--- src/rtl/seq_comparator.sv ---
// Multi-cycle magnitude comparator: walks WIDTH-bit operands CHUNK bits per cycle, MSB chunk first.
// Optional build macro SEQ_CMP_EARLY_EXIT_EN finishes on the first differing chunk.
module seq_comparator #(
    parameter int unsigned WIDTH = 32,
    parameter int unsigned CHUNK = 8
) (
    input  logic             i_clk,
    input  logic             i_rst_n,
    input  logic             i_valid,
    output logic             o_ready,
    input  logic [WIDTH-1:0] i_a,
    input  logic [WIDTH-1:0] i_b,
    input  logic             i_unsigned_op,
    input  logic             i_flush,
    output logic             o_valid,
    input  logic             i_ready,
    output logic             o_a_lt_b,
    output logic             o_a_eq_b,
    output logic             o_a_gt_b
);

    localparam int unsigned NCHUNK = WIDTH / CHUNK;
    localparam int unsigned KW     = (NCHUNK > 1) ? $clog2(NCHUNK) : 1;

    typedef enum logic [1:0] {
        ST_IDLE,
        ST_BUSY,
        ST_DONE
    } state_t;

    state_t           state_q, state_d;
    logic [WIDTH-1:0] a_q, a_d;
    logic [WIDTH-1:0] b_q, b_d;
    logic [KW-1:0]    k_q, k_d;
    logic             decided_q, decided_d;
    logic             lt_q, lt_d;
    logic             flag_lt_q, flag_lt_d;
    logic             flag_eq_q, flag_eq_d;
    logic             flag_gt_q, flag_gt_d;

    logic [CHUNK-1:0] ca, cb;
    logic             differ;
    logic             dec_now;
    logic             lt_now;
    logic             last;

    always_comb begin
        ca = '0;
        cb = '0;
        for (int unsigned i = 0; i < NCHUNK; i++) begin
            if (k_q == KW'(i)) begin
                ca = a_q[i*CHUNK +: CHUNK];
                cb = b_q[i*CHUNK +: CHUNK];
            end
        end
    end

    assign differ  = (ca != cb);
    assign dec_now = decided_q | differ;
    assign lt_now  = decided_q ? lt_q : (ca < cb);

    always_comb begin
        state_d   = state_q;
        a_d       = a_q;
        b_d       = b_q;
        k_d       = k_q;
        decided_d = decided_q;
        lt_d      = lt_q;
        flag_lt_d = flag_lt_q;
        flag_eq_d = flag_eq_q;
        flag_gt_d = flag_gt_q;
        last      = 1'b0;

        if (i_flush) begin
            state_d = ST_IDLE;
        end else begin
            case (state_q)
                ST_IDLE: begin
                    if (i_valid) begin
                        // Signed mode flips the sign bits once at capture, so every
                        // chunk compare afterwards is a plain unsigned compare.
                        a_d            = i_a;
                        b_d            = i_b;
                        a_d[WIDTH-1]   = i_a[WIDTH-1] ^ ~i_unsigned_op;
                        b_d[WIDTH-1]   = i_b[WIDTH-1] ^ ~i_unsigned_op;
                        k_d            = KW'(NCHUNK - 1);
                        decided_d      = 1'b0;
                        lt_d           = 1'b0;
                        state_d        = ST_BUSY;
                    end
                end
                ST_BUSY: begin
                    decided_d = dec_now;
                    lt_d      = lt_now;
                    k_d       = k_q - KW'(1);
                    last      = (k_q == '0);
`ifdef SEQ_CMP_EARLY_EXIT_EN
                    last      = last | (~decided_q & differ);
`endif
                    if (last) begin
                        state_d   = ST_DONE;
                        flag_eq_d = ~dec_now;
                        flag_lt_d = dec_now & lt_now;
                        flag_gt_d = dec_now & ~lt_now;
                    end
                end
                ST_DONE: begin
                    if (i_ready) begin
                        state_d = ST_IDLE;
                    end
                end
                default: state_d = ST_IDLE;
            endcase
        end
    end

    always_ff @(posedge i_clk or negedge i_rst_n) begin
        if (!i_rst_n) begin
            state_q   <= ST_IDLE;
            a_q       <= '0;
            b_q       <= '0;
            k_q       <= '0;
            decided_q <= 1'b0;
            lt_q      <= 1'b0;
            flag_lt_q <= 1'b0;
            flag_eq_q <= 1'b0;
            flag_gt_q <= 1'b0;
        end else begin
            state_q   <= state_d;
            a_q       <= a_d;
            b_q       <= b_d;
            k_q       <= k_d;
            decided_q <= decided_d;
            lt_q      <= lt_d;
            flag_lt_q <= flag_lt_d;
            flag_eq_q <= flag_eq_d;
            flag_gt_q <= flag_gt_d;
        end
    end

    assign o_ready  = (state_q == ST_IDLE);
    assign o_valid  = (state_q == ST_DONE);
    assign o_a_lt_b = flag_lt_q;
    assign o_a_eq_b = flag_eq_q;
    assign o_a_gt_b = flag_gt_q;

endmodule

--- config.mk ---
export PLATFORM = asap7
export DESIGN_NAME = seq_comparator
export DESIGN_NICKNAME = d
export VERILOG_FILES = /design/src/rtl/seq_comparator.sv
export SDC_FILE = /design/constraint.sdc
export NUM_CORES = 1
export LEC_CHECK = 0
export CORE_AREA = 1 1 9.7 18.4
export CORNER = WC
export DETAILED_ROUTE_END_ITERATION = 10
export DIE_AREA = 0 0 10.7 19.4
export DONT_BUFFER_PORTS = 1
export PLACE_DENSITY_LB_ADDON = 0.12
export SETUP_SLACK_MARGIN = 40.0
export SYNTH_ARGS = -nofsm -noshare
export SYNTH_HDL_FRONTEND = slang
export SYNTH_SLANG_ARGS = --single-unit
--- constraint.sdc ---
# times in ps, capacitances in fF
create_clock -name i_clk -period 1240 [get_ports i_clk]
set_input_delay 62 -clock i_clk [delete_from_list [all_inputs] [get_ports i_clk]]
set_output_delay 62 -clock i_clk [all_outputs]
set_load 1 [all_outputs]
==> impl_metrics.py, run 1 <==
metrics = {
    "final_layout": {
        "finish.utilization_pct": 50.29,
        "nFillCells": 842,
        "areaGrowthSynthToFinish_pct": 29.07,
        "finalNonFillerCells": 705,
        "antenna_cells": 0,
        "footprint_of_the_flip_flops_and_latches_um2": 27.67,
        "fin_nets": 642,
        "multi_input_comb_area_um2": 27.37,
        "proportion_of_layout_cells_with_a_drive_suffix_above_1_pct": 38.65,
    },
    "floorplan": {
        "die_boundary_height_um": 19.40,
        "fp.dieW_um": 10.70,
        "rows": 64,
        "start_util_pct": 38.96,
        "die_area_um2": 207.6,
        "io_pins": 75,
        "core_um2": 149.3,
    },
    "timing": {
        "slew-limit-headroom_pct": 24.94,
        "timing_worst_slew_pin_value_ps": 240.2,
        "clock.fmax_mhz": 1366,
        "postLayoutSetupSlackWorst_ps": 508.1,
        "fin_skew_ps": 5.540,
        "grt_setup_unrepaired": "no",
        "final-hold-violation-count": 0,
        "min_period_over_period_pct": 59.03,
        "tmin_final_ps": 731.9,
        "number_of_setup_violations_in_the_final_report": 0,
        "final.setup.tns_ps": 0,
        "final_max_slew_viol_count": 0,
    },
    "grt": {
        "pin_count_of_the_biggest_net_entering_global_routing": 81,
        "number_of_global_route_vias_before_repair": 3954,
        "grt_pass1_wl_mm": 1.958,
        "globalRouteOverflowTotal": 0,
        "track_usage_pct": 7.615,
    },
    "outcome": {
        "outcome": "finished, final reports clean",
    },
    "pwr": {
        "pwr_density_cell_mw_per_mm2": 2727,
        "power.share.clock_pct": 20.3,
        "net-switching-power_mw": 0.06950,
        "power.internal_mw": 0.1346,
        "irDropWorstVdd_uv": 640.9,
        "p_leak_nw": 655.8,
        "seqPwrFrac_pct": 36.1,
        "sw_frac_of_total_pct": 33.93,
        "combinationalPowerShare_pct": 43.6,
    },
    "worst_setup_path": {
        "timing.reg2reg.setup_slack_ps": 508,
        "worst_setup_path_start_kind": "flop",
        "slowest_delay_ps": 151,
        "worstPathRequired_ps": 1307,
        "crit_arrival_ps": 799,
        "crit_fanout": 40,
        "critical_path.slowest_cell": "DFFASRHQNx1_ASAP7_75t_R",
        "worst_path_class_setup": "reg -> reg",
        "setup.worst_path.end_class": "flop",
        "critical_path.cell_chain": "BUFx3 > INVx3 > AO211x2 > OA211x2 > OR5x1 > OR4x1 > NAND2x1 > OA22x2",
    },
    "synth": {
        "synth.cell_area_um2": 58.17,
        "synth_cell_types": 29,
        "postSynthCellCount": 379,
        "synth_seq_cells": 73,
        "yosys_warn_count": 1,
        "syn_avg_cell_area_um2": 0.1535,
        "sequential_area_share_after_synthesis_pct": 47.57,
    },
    "clock_network": {
        "cts_hold_buf": 116,
        "cts.repair_timing.setup_buffer_count": 0,
        "total_clock_sinks": 73,
        "ctsHtreeMaxLevel": 3,
        "tritoncts_buffers": 9,
        "clk_transition_reported_paths_ps": 33,
        "clock_latency_ps": 91,
        "clock_path_buffers": 2,
        "clk_root_buffer_cell": "BUFx4_ASAP7_75t_R",
        "cts_tree": "built",
    },
    "place": {
        "hpwl_um": 894.9,
        "globalplace.congestion": 0.5310,
        "placed_cells": 559,
        "detailedPlace.worstSlack_ps": 514.2,
        "io_buffers": 0,
    },
    "min_path": {
        "holdCritPathClass": "in -> reg",
    },
    "route": {
        "detail_route.vias_per_cell": 5.738,
        "dr.pass1.iters": 3,
        "first_iter_violations": 79,
        "route.antenna.remaining_nets": 0,
        "wire_length_per_cell_after_detailed_routing_um": 1.777,
        "route.final.wire_length_mm": 1.253,
        "route.vias.total": 4045,
        "drc": 0,
    },
    "job": {
        "cap_violations": 0,
    },
}
[power by group through the flow]
| stage | Sequential (mW) | Combinational (mW) | Clock, mW |
|---|---|---|---|
| floorplan | 0.0720 | 0.0722 | 0 |
| global placement | 0.0755 | 0.0749 | 0 |
| detailed placement | 0.0754 | 0.0751 | 0 |
| CTS | 0.0743 | 0.0880 | 0.0422 |
| global route | 0.0749 | 0.0940 | 0.0439 |
| finish | 0.0740 | 0.0893 | 0.0415 |
[metrics by stage]
step / total power, mW / cell area [µm²] / hold WS (ps)
floorplan: 0.1442 / 61.32 / 33.75
global placement: 0.1504 / 63.48 / 36.58
detailed placement: 0.1505 / 63.48 / 36.76
CTS: 0.2044 / 74.07 / -30.45
global route: 0.2128 / 75.09 / 0.5141
finish: 0.2048 / 75.09 / 8.590
[worst paths after layout]
| path | startpoint | to | cells after the start |
|---|---|---|---|
| setup / recovery | k_q[1]$_DFFE_PN0P_ | o_a_eq_b$_DFFE_PN0P_ | 8 |
| setup reg to reg | k_q[1]$_DFFE_PN0P_ | o_a_eq_b$_DFFE_PN0P_ | 8 |
| min in group asynchronous | i_rst_n | decided_q$_DFFE_PN0P_ | 2 |
| max in group asynchronous | i_rst_n | a_q[21]$_DFFE_PN0P_ | 2 |
| hold / removal | i_valid | decided_q$_DFFE_PN0P_ | 2 |
| hold reg to reg | o_a_gt_b$_DFFE_PN0P_ | o_a_gt_b$_DFFE_PN0P_ | 1 |
[logic make-up (layout without fill, tap and decap cells)]
| kind of cell | count (synthesis) | count (layout) | share of synthesized area (%) |
|---|---|---|---|
| other cells | 1 | 73 | 0.07519 |
| xor+xnor | 2 | 2 | 0.5514 |
| compound gates | 129 | 129 | 27.22 |
| simple gates | 124 | 124 | 19.05 |
| fa+ha+maj | 1 | 1 | 0.2256 |
| buf+inv | 49 | 175 | 5.313 |
| flops | 73 | 73 | 47.57 |
[cell usage after synthesis, drive strengths merged]
master,number,area [µm²]
DFFASRHQN,73,27.67
AO211,17,3.966
OR4,4,0.4082
OA211,26,3.033
OAI22,1,0.1458
NAND3,1,0.1604
MAJ,1,0.1312
AO21,65,5.686
TIEHI,1,0.04374
OA22,3,0.4374
XNOR2,2,0.3208
NOR2,67,5.861
OA31,1,0.2187
AOI211,9,1.575
AND2,18,1.575
AOI21,1,0.1166
OR3,5,0.4374
OAI21,3,0.3499
OR5,1,0.1166
BUF,24,1.968
NOR3,1,0.1604
NAND2,23,2.012
AND3,3,0.2624
OA21,3,0.3062
INV,25,1.123
OR2,1,0.08748
[state kept, by name, summed over array words and instances, names as in the netlist, 2 cells and up]
name / flops
state_q: 2
b_q: 32
a_q: 32
k_q: 2
[worst max-delay path, delay by kind of cell (launching register included)]
family / cells / cell delay [ps]
AND/OR/NAND/NOR: 3 / 193
buffers and inverters: 2 / 193
AO/OA/AOI/OAI: 3 / 154
flip-flops: 1 / 151
[metal layers]
metal	global-route usage (%)	share of wire, %	wire length, µm	up-vias
M6	0	0	0	0
M5	4.026	5.2	65	0
M4	2.126	4.6	58	52
M7	0	0	0	-
M3	16.58	56	701	144
M1	-	-	-	1611
M2	14.16	34	426	2238
[final cells by class]
| type | instances | area share, % |
|---|---|---|
| clock buffer | 16 | 2.699 |
| tap | 128 | 4.971 |
| sequential | 73 | 36.85 |
| tie | 73 | 4.252 |
| inverter | 25 | 1.495 |
| multi-input combinational | 256 | 36.45 |
| timing repair buffer | 134 | 13.28 |
[cell usage in the layout, fill, tap and decap left out, drive strengths merged]
cell type / Yosys / final
OAI22: 1 / 1
OR4: 4 / 4
MAJ: 1 / 1
NAND2: 23 / 23
TIEHI: 1 / 73
AOI211: 9 / 9
NOR2: 67 / 67
BUF: 24 / 150
OA211: 26 / 26
DFFASRHQN: 73 / 73
OR2: 1 / 1
XNOR2: 2 / 2
OAI21: 3 / 3
AND3: 3 / 3
AOI21: 1 / 1
OA21: 3 / 3
OR5: 1 / 1
OA22: 3 / 3
AO21: 65 / 65
AO211: 17 / 17
OR3: 5 / 5
AND2: 18 / 18
NOR3: 1 / 1
INV: 25 / 25
NAND3: 1 / 1
OA31: 1 / 1
Note: power is estimated with default switching activity, not from simulation.
==> run 2: changes to the inputs <==
==> constraint.sdc (replaced) <==
# times in ps, capacitances in fF
create_clock -name i_clk -period 670 [get_ports i_clk]
set_input_delay 33.5 -clock i_clk [delete_from_list [all_inputs] [get_ports i_clk]]
set_output_delay 33.5 -clock i_clk [all_outputs]
set_load 1 [all_outputs]
==> run 2 against run 1 <==
  * Final cell count grew 11%
  * Die area is the same
  * Clock skew grew 0.23 ps
  * Combinational power grew 95%
  * Sequential share of layout area shrank 2.7 points
  * Cell area grew 8.0%
  * Routed wire length grew 5.5%
  * Power grew 85%
  * Sequential power grew 82%
  * Hold slack lost 4.6 ps
  * Largest power group unchanged
==> impl_metrics.py, run 2 (same netlist as run 1, synthesis figures left out) <==
metrics = {
    "route": {
        "detail_route.vias_per_cell": 5.602,
        "dr.pass1.iters": 2,
        "drc": 0,
        "wire_length_per_cell_after_detailed_routing_um": 1.682,
        "route.antenna.remaining_nets": 0,
        "first_iter_violations": 67,
        "route.vias.total": 4403,
        "route.final.wire_length_mm": 1.322,
    },
    "place": {
        "globalplace.congestion": 0.5542,
        "placedInstanceArea_um2": 64.37,
        "placed_cells": 568,
        "detailedPlace.worstSlack_ps": 72.91,
        "io_buffers": 0,
        "hpwl_um": 927,
    },
    "pwr": {
        "irDropWorstVdd_uv": 1228,
        "pwr_density_cell_mw_per_mm2": 4678,
        "p_leak_nw": 746.5,
        "post-layout-total-power_mw": 0.3793,
    },
    "timing": {
        "postLayoutSetupSlackWorst_ps": 63.10,
        "final.setup.tns_ps": 0,
        "grt_setup_unrepaired": "no",
        "slew-limit-headroom_pct": 21.22,
        "final_max_slew_viol_count": 0,
        "clock.fmax_mhz": 1648,
        "timing_worst_slew_pin_value_ps": 252.1,
        "hold_slack_ps": 3.956,
        "min_period_over_period_pct": 90.58,
        "tmin_final_ps": 606.9,
        "fin_skew_ps": 5.767,
        "final-hold-violation-count": 0,
        "number_of_setup_violations_in_the_final_report": 0,
    },
    "clock_network": {
        "clock_latency_ps": 92,
        "total_clock_sinks": 73,
        "cts_hold_buf": 119,
        "clk_root_buffer_cell": "BUFx4_ASAP7_75t_R",
        "tritoncts_buffers": 9,
        "cts.repair_timing.setup_buffer_count": 0,
        "cts_tree": "built",
        "clock_path_buffers": 2,
        "clk_transition_reported_paths_ps": 35,
        "ctsHtreeMaxLevel": 3,
    },
    "final_layout": {
        "fin_nets": 723,
        "areaGrowthSynthToFinish_pct": 39.40,
        "final_standard_cell_area_without_fillers_um2": 81.09,
        "finish.utilization_pct": 54.32,
        "mostFrequentLayoutCell": "BUFx2_ASAP7_75t_R",
        "largest_registers": "a_q: 32 flops, b_q: 32 flops",
        "proportion_of_layout_cells_with_a_drive_suffix_above_1_pct": 46.20,
        "mostFrequentLayoutCells": "BUFx2_ASAP7_75t_R, DFFASRHQNx1_ASAP7_75t_R, TIEHIx1_ASAP7_75t_R",
        "nFillCells": 830,
        "antenna_cells": 0,
        "finalNonFillerCells": 786,
    },
    "floorplan": {
        "die_boundary_height_um": 19.40,
        "rows": 64,
        "fp.dieW_um": 10.70,
        "core_um2": 149.3,
        "start_util_pct": 38.96,
        "io_pins": 75,
        "die_area_um2": 207.6,
    },
    "outcome": {
        "outcome": "finished, final reports clean",
    },
    "worst_setup_path": {
        "crit_arrival_ps": 676,
        "critical_path.slowest_cell": "DFFASRHQNx1_ASAP7_75t_R",
        "setup.worst_path.end_class": "flop",
        "rr_startpoint": "k_q[1]$_DFFE_PN0P_",
        "crit_start": "k_q[1]$_DFFE_PN0P_",
        "worst_setup_path_start_kind": "flop",
        "worst_path_class_setup": "reg -> reg",
        "crit_fanout": 52,
        "worstPathRequired_ps": 739,
        "slowest_delay_ps": 91,
        "critical_path.cell_chain": "BUFx6f > INVx3 > AO211x2 > OA211x2 > OR5x1 > OR4x1 > NAND2x1 > OA22x2",
    },
    "job": {
        "cap_violations": 0,
    },
    "grt": {
        "track_usage_pct": 7.839,
        "grt_pass1_wl_mm": 1.995,
        "number_of_global_route_vias_before_repair": 4035,
        "pin_count_of_the_biggest_net_entering_global_routing": 74,
        "globalRouteOverflowTotal": 0,
    },
    "min_path": {
        "holdCritPathClass": "in -> async",
    },
}
run 2: routing by layer:
layer | up-vias | part of all wire (%) | track usage (%) | wire, µm
M1 | 1773 | - | - | -
M2 | 2408 | 34 | 14.35 | 455
M3 | 171 | 55 | 17.31 | 730
M4 | 51 | 5.4 | 2.404 | 71
M5 | 0 | 4.9 | 3.852 | 65
M6 | 0 | 0 | 0 | 0
M7 | - | 0 | 0 | 0
run 2: worst paths after layout:
check                                          to  slack [ps]  depth (start not counted)
setup / recovery             o_a_eq_b$_DFFE_PN0P_          63                          8
hold / removal             state_q[1]$_DFFE_PN0P_           4                          3
setup reg to reg             o_a_eq_b$_DFFE_PN0P_          63                          8
hold reg to reg              o_a_gt_b$_DFFE_PN0P_          85                          1
max in group asynchronous     b_q[24]$_DFFE_PN0P_         602                          3
min in group i_clk             a_q[0]$_DFFE_PN0P_          19                          4
run 2: worst max-delay path, delay by kind of cell (launching register included):
kind | cells | cell delay (ps)
AOI/OAI and AO/OA | 3 | 151
buffers and inverters | 2 | 129
DFF | 1 | 91
and+or+nand+nor | 3 | 193
run 2: layout make-up:
| cell class | instances | area (µm²) | area share [%] |
|---|---|---|---|
| flip-flops and latches | 73 | 27.67 | 34.12 |
| multi-input cells | 256 | 27.37 | 33.75 |
| repair buffers | 215 | 16.21 | 19.99 |
| well taps | 128 | 3.732 | 4.603 |
| tie cells | 73 | 3.193 | 3.937 |
| clock buffers | 15 | 1.720 | 2.122 |
| inverters | 25 | 1.123 | 1.384 |
| clock inverters | 1 | 0.07290 | 0.08990 |
run 2: where the power goes:
part / total [mW] / internal (mW) / leakage [nW] / switching (mW)
clock network: 0.0697 / 0.0364 / 30.5 / 0.0333
registers: 0.135 / 0.116 / 170 / 0.0189
logic: 0.174 / 0.0954 / 546 / 0.0785
total: 0.379 / 0.248 / 746 / 0.131
==> run 3: changes to the inputs <==
--- a/config.mk
+++ b/config.mk
@@ -10,6 +10,7 @@
 export DETAILED_ROUTE_END_ITERATION = 10
 export DIE_AREA = 0 0 10.7 19.4
 export DONT_BUFFER_PORTS = 1
+export MAX_ROUTING_LAYER = M5
 export PLACE_DENSITY_LB_ADDON = 0.12
 export SETUP_SLACK_MARGIN = 40.0
 export SYNTH_ARGS = -nofsm -noshare
==> run 3 against run 2 <==
  * Cell area shrank 0.29%
  * Largest cell class unchanged
  * Critical path type unchanged
  * Count of clock-buffer cells in the layout down 1
  * Fmax fell by 0.54%
  * Critical endpoint unchanged
  * Final cell count decreased by 0.38%
==> impl_metrics.py, run 3 (same netlist as run 1, synthesis figures left out) <==
metrics = {
    "outcome": {
        "outcome": "finished, final reports clean",
    },
    "timing": {
        "fin_skew_ps": 5.689,
        "clock.fmax_mhz": 1639,
        "number_of_setup_violations_in_the_final_report": 0,
        "final_max_slew_viol_count": 0,
        "slew-limit-headroom_pct": 45.16,
        "final.setup.tns_ps": 0,
        "final-hold-violation-count": 0,
        "min_period_over_period_pct": 91.07,
        "timing_worst_slew_pin_value_ps": 175.5,
        "hold_slack_ps": 10.60,
        "grt_setup_unrepaired": "no",
        "tmin_final_ps": 610.2,
    },
    "final_layout": {
        "areaGrowthSynthToFinish_pct": 39.00,
        "mostFrequentLayoutCells": "BUFx2_ASAP7_75t_R, DFFASRHQNx1_ASAP7_75t_R, TIEHIx1_ASAP7_75t_R",
        "mostFrequentLayoutCell": "BUFx2_ASAP7_75t_R",
        "multi_input_comb_area_um2": 27.37,
        "largest_registers": "a_q: 32 flops, b_q: 32 flops",
        "antenna_cells": 0,
        "finish.utilization_pct": 54.16,
        "final_standard_cell_area_without_fillers_um2": 80.86,
        "proportion_of_layout_cells_with_a_drive_suffix_above_1_pct": 45.95,
        "footprint_of_the_flip_flops_and_latches_um2": 27.67,
        "fin_nets": 721,
        "nFillCells": 836,
    },
    "floorplan": {
        "start_util_pct": 38.96,
        "die_boundary_height_um": 19.40,
        "io_pins": 75,
        "core_um2": 149.3,
        "rows": 64,
        "fp.dieW_um": 10.70,
        "die_area_um2": 207.6,
    },
    "grt": {
        "number_of_global_route_vias_before_repair": 4075,
        "globalRouteOverflowTotal": 0,
        "track_usage_pct": 10.26,
        "pin_count_of_the_biggest_net_entering_global_routing": 74,
        "grt_pass1_wl_mm": 2.041,
    },
    "min_path": {
        "holdCritPathClass": "in -> async",
    },
    "worst_setup_path": {
        "setup.worst_path.end_class": "flop",
        "crit_fanout": 52,
        "worstPathRequired_ps": 739,
        "worst_path_class_setup": "reg -> reg",
        "worst_setup_path_start_kind": "flop",
        "crit_arrival_ps": 679,
    },
    "pwr": {
        "pwr_density_cell_mw_per_mm2": 4711,
        "p_leak_nw": 738.2,
        "irDropWorstVdd_uv": 1240,
    },
    "route": {
        "route.final.wire_length_mm": 1.313,
        "m2Wirelength_um": 468,
        "detail_route.vias_per_cell": 5.497,
        "route.vias.total": 4304,
        "route.antenna.remaining_nets": 0,
        "m4_length_um": 48,
        "wl_m3_um": 735,
        "first_iter_violations": 124,
        "drc": 0,
        "wire_length_per_cell_after_detailed_routing_um": 1.677,
        "dr.pass1.iters": 3,
    },
    "clock_network": {
        "cts_tree": "built",
        "clk_transition_reported_paths_ps": 35,
        "clk_root_buffer_cell": "BUFx4_ASAP7_75t_R",
        "clock_path_buffers": 2,
        "total_clock_sinks": 73,
        "ctsHtreeMaxLevel": 3,
        "clock_latency_ps": 92,
        "tritoncts_buffers": 9,
    },
    "job": {
        "cap_violations": 0,
    },
    "place": {
        "io_buffers": 0,
        "placedInstanceArea_um2": 64.04,
        "globalplace.congestion": 0.5976,
        "hpwl_um": 916.1,
    },
}
==> run 3: stage by stage <==
step | cells | setup WS (ps) | power [mW]
after floorplan | 451 | 137.3 | 0.2664
after global placement | 565 | 75.91 | 0.2789
after detailed placement | 565 | 71.99 | 0.2793
after CTS | 697 | 70.34 | 0.3739
after global routing | 783 | 43.50 | 0.3962
final | 783 | 59.82 | 0.3810
==> run 3: path summary, 6_finish.rpt <==
| path | slack, ps | from | cells after the start | to |
|---|---|---|---|---|
| worst max-delay path | 60 | k_q[1]$_DFFE_PN0P_ | 8 | o_a_eq_b$_DFFE_PN0P_ |
| worst min-delay path | 11 | i_rst_n | 3 | a_q[24]$_DFFE_PN0P_ |
| worst max register to register | 60 | k_q[1]$_DFFE_PN0P_ | 8 | o_a_eq_b$_DFFE_PN0P_ |
| worst min register to register | 85 | o_a_gt_b$_DFFE_PN0P_ | 1 | o_a_gt_b$_DFFE_PN0P_ |
| max in group asynchronous | 603 | i_rst_n | 3 | b_q[23]$_DFFE_PN0P_ |
| min in group i_clk | 19 | i_a[0] | 4 | a_q[0]$_DFFE_PN0P_ |
==> run 3: area by class of cell <==
class | instances | share of cell area (%)
Clock inverter | 1 | 0.09016
Clock buffer | 14 | 2.164
Sequential cell | 73 | 34.22
Inverter | 25 | 1.388
Timing Repair Buffer | 213 | 19.73
Tie cell | 73 | 3.949
Tap cell | 128 | 4.616
Multi-Input combinational cell | 256 | 33.84
==> run 3: per-layer routing <==
layer / global-route usage, % / part of all wire [%]
M2: 15.15 / 36
M3: 17.34 / 56
M4: 1.847 / 3.7
M5: 3.755 / 4.7
M6: - / 0
M7: - / 0
==> run 3: what timing repair did <==
item | in CTS | in global routing
endpoints found under the hold margin | 140 | 68
setup buffers | 0 | 0
hold buffers | 117 | 86
==> run 3: where the power goes <==
part	switching (mW)	internal, mW
registers	0.0186	0.116
logic	0.0788	0.0951
clock network	0.0335	0.0380
total	0.131	0.249
==> run 3: critical path, cell delays in order (launching register included) <==
cell                     delay, ps
DFFASRHQNx1_ASAP7_75t_R         91
BUFx6f_ASAP7_75t_R              61
INVx3_ASAP7_75t_R               70
AO211x2_ASAP7_75t_R             52
OA211x2_ASAP7_75t_R             61
OR5x1_ASAP7_75t_R               88
OR4x1_ASAP7_75t_R               74
NAND2x1_ASAP7_75t_R             32
OA22x2_ASAP7_75t_R              38
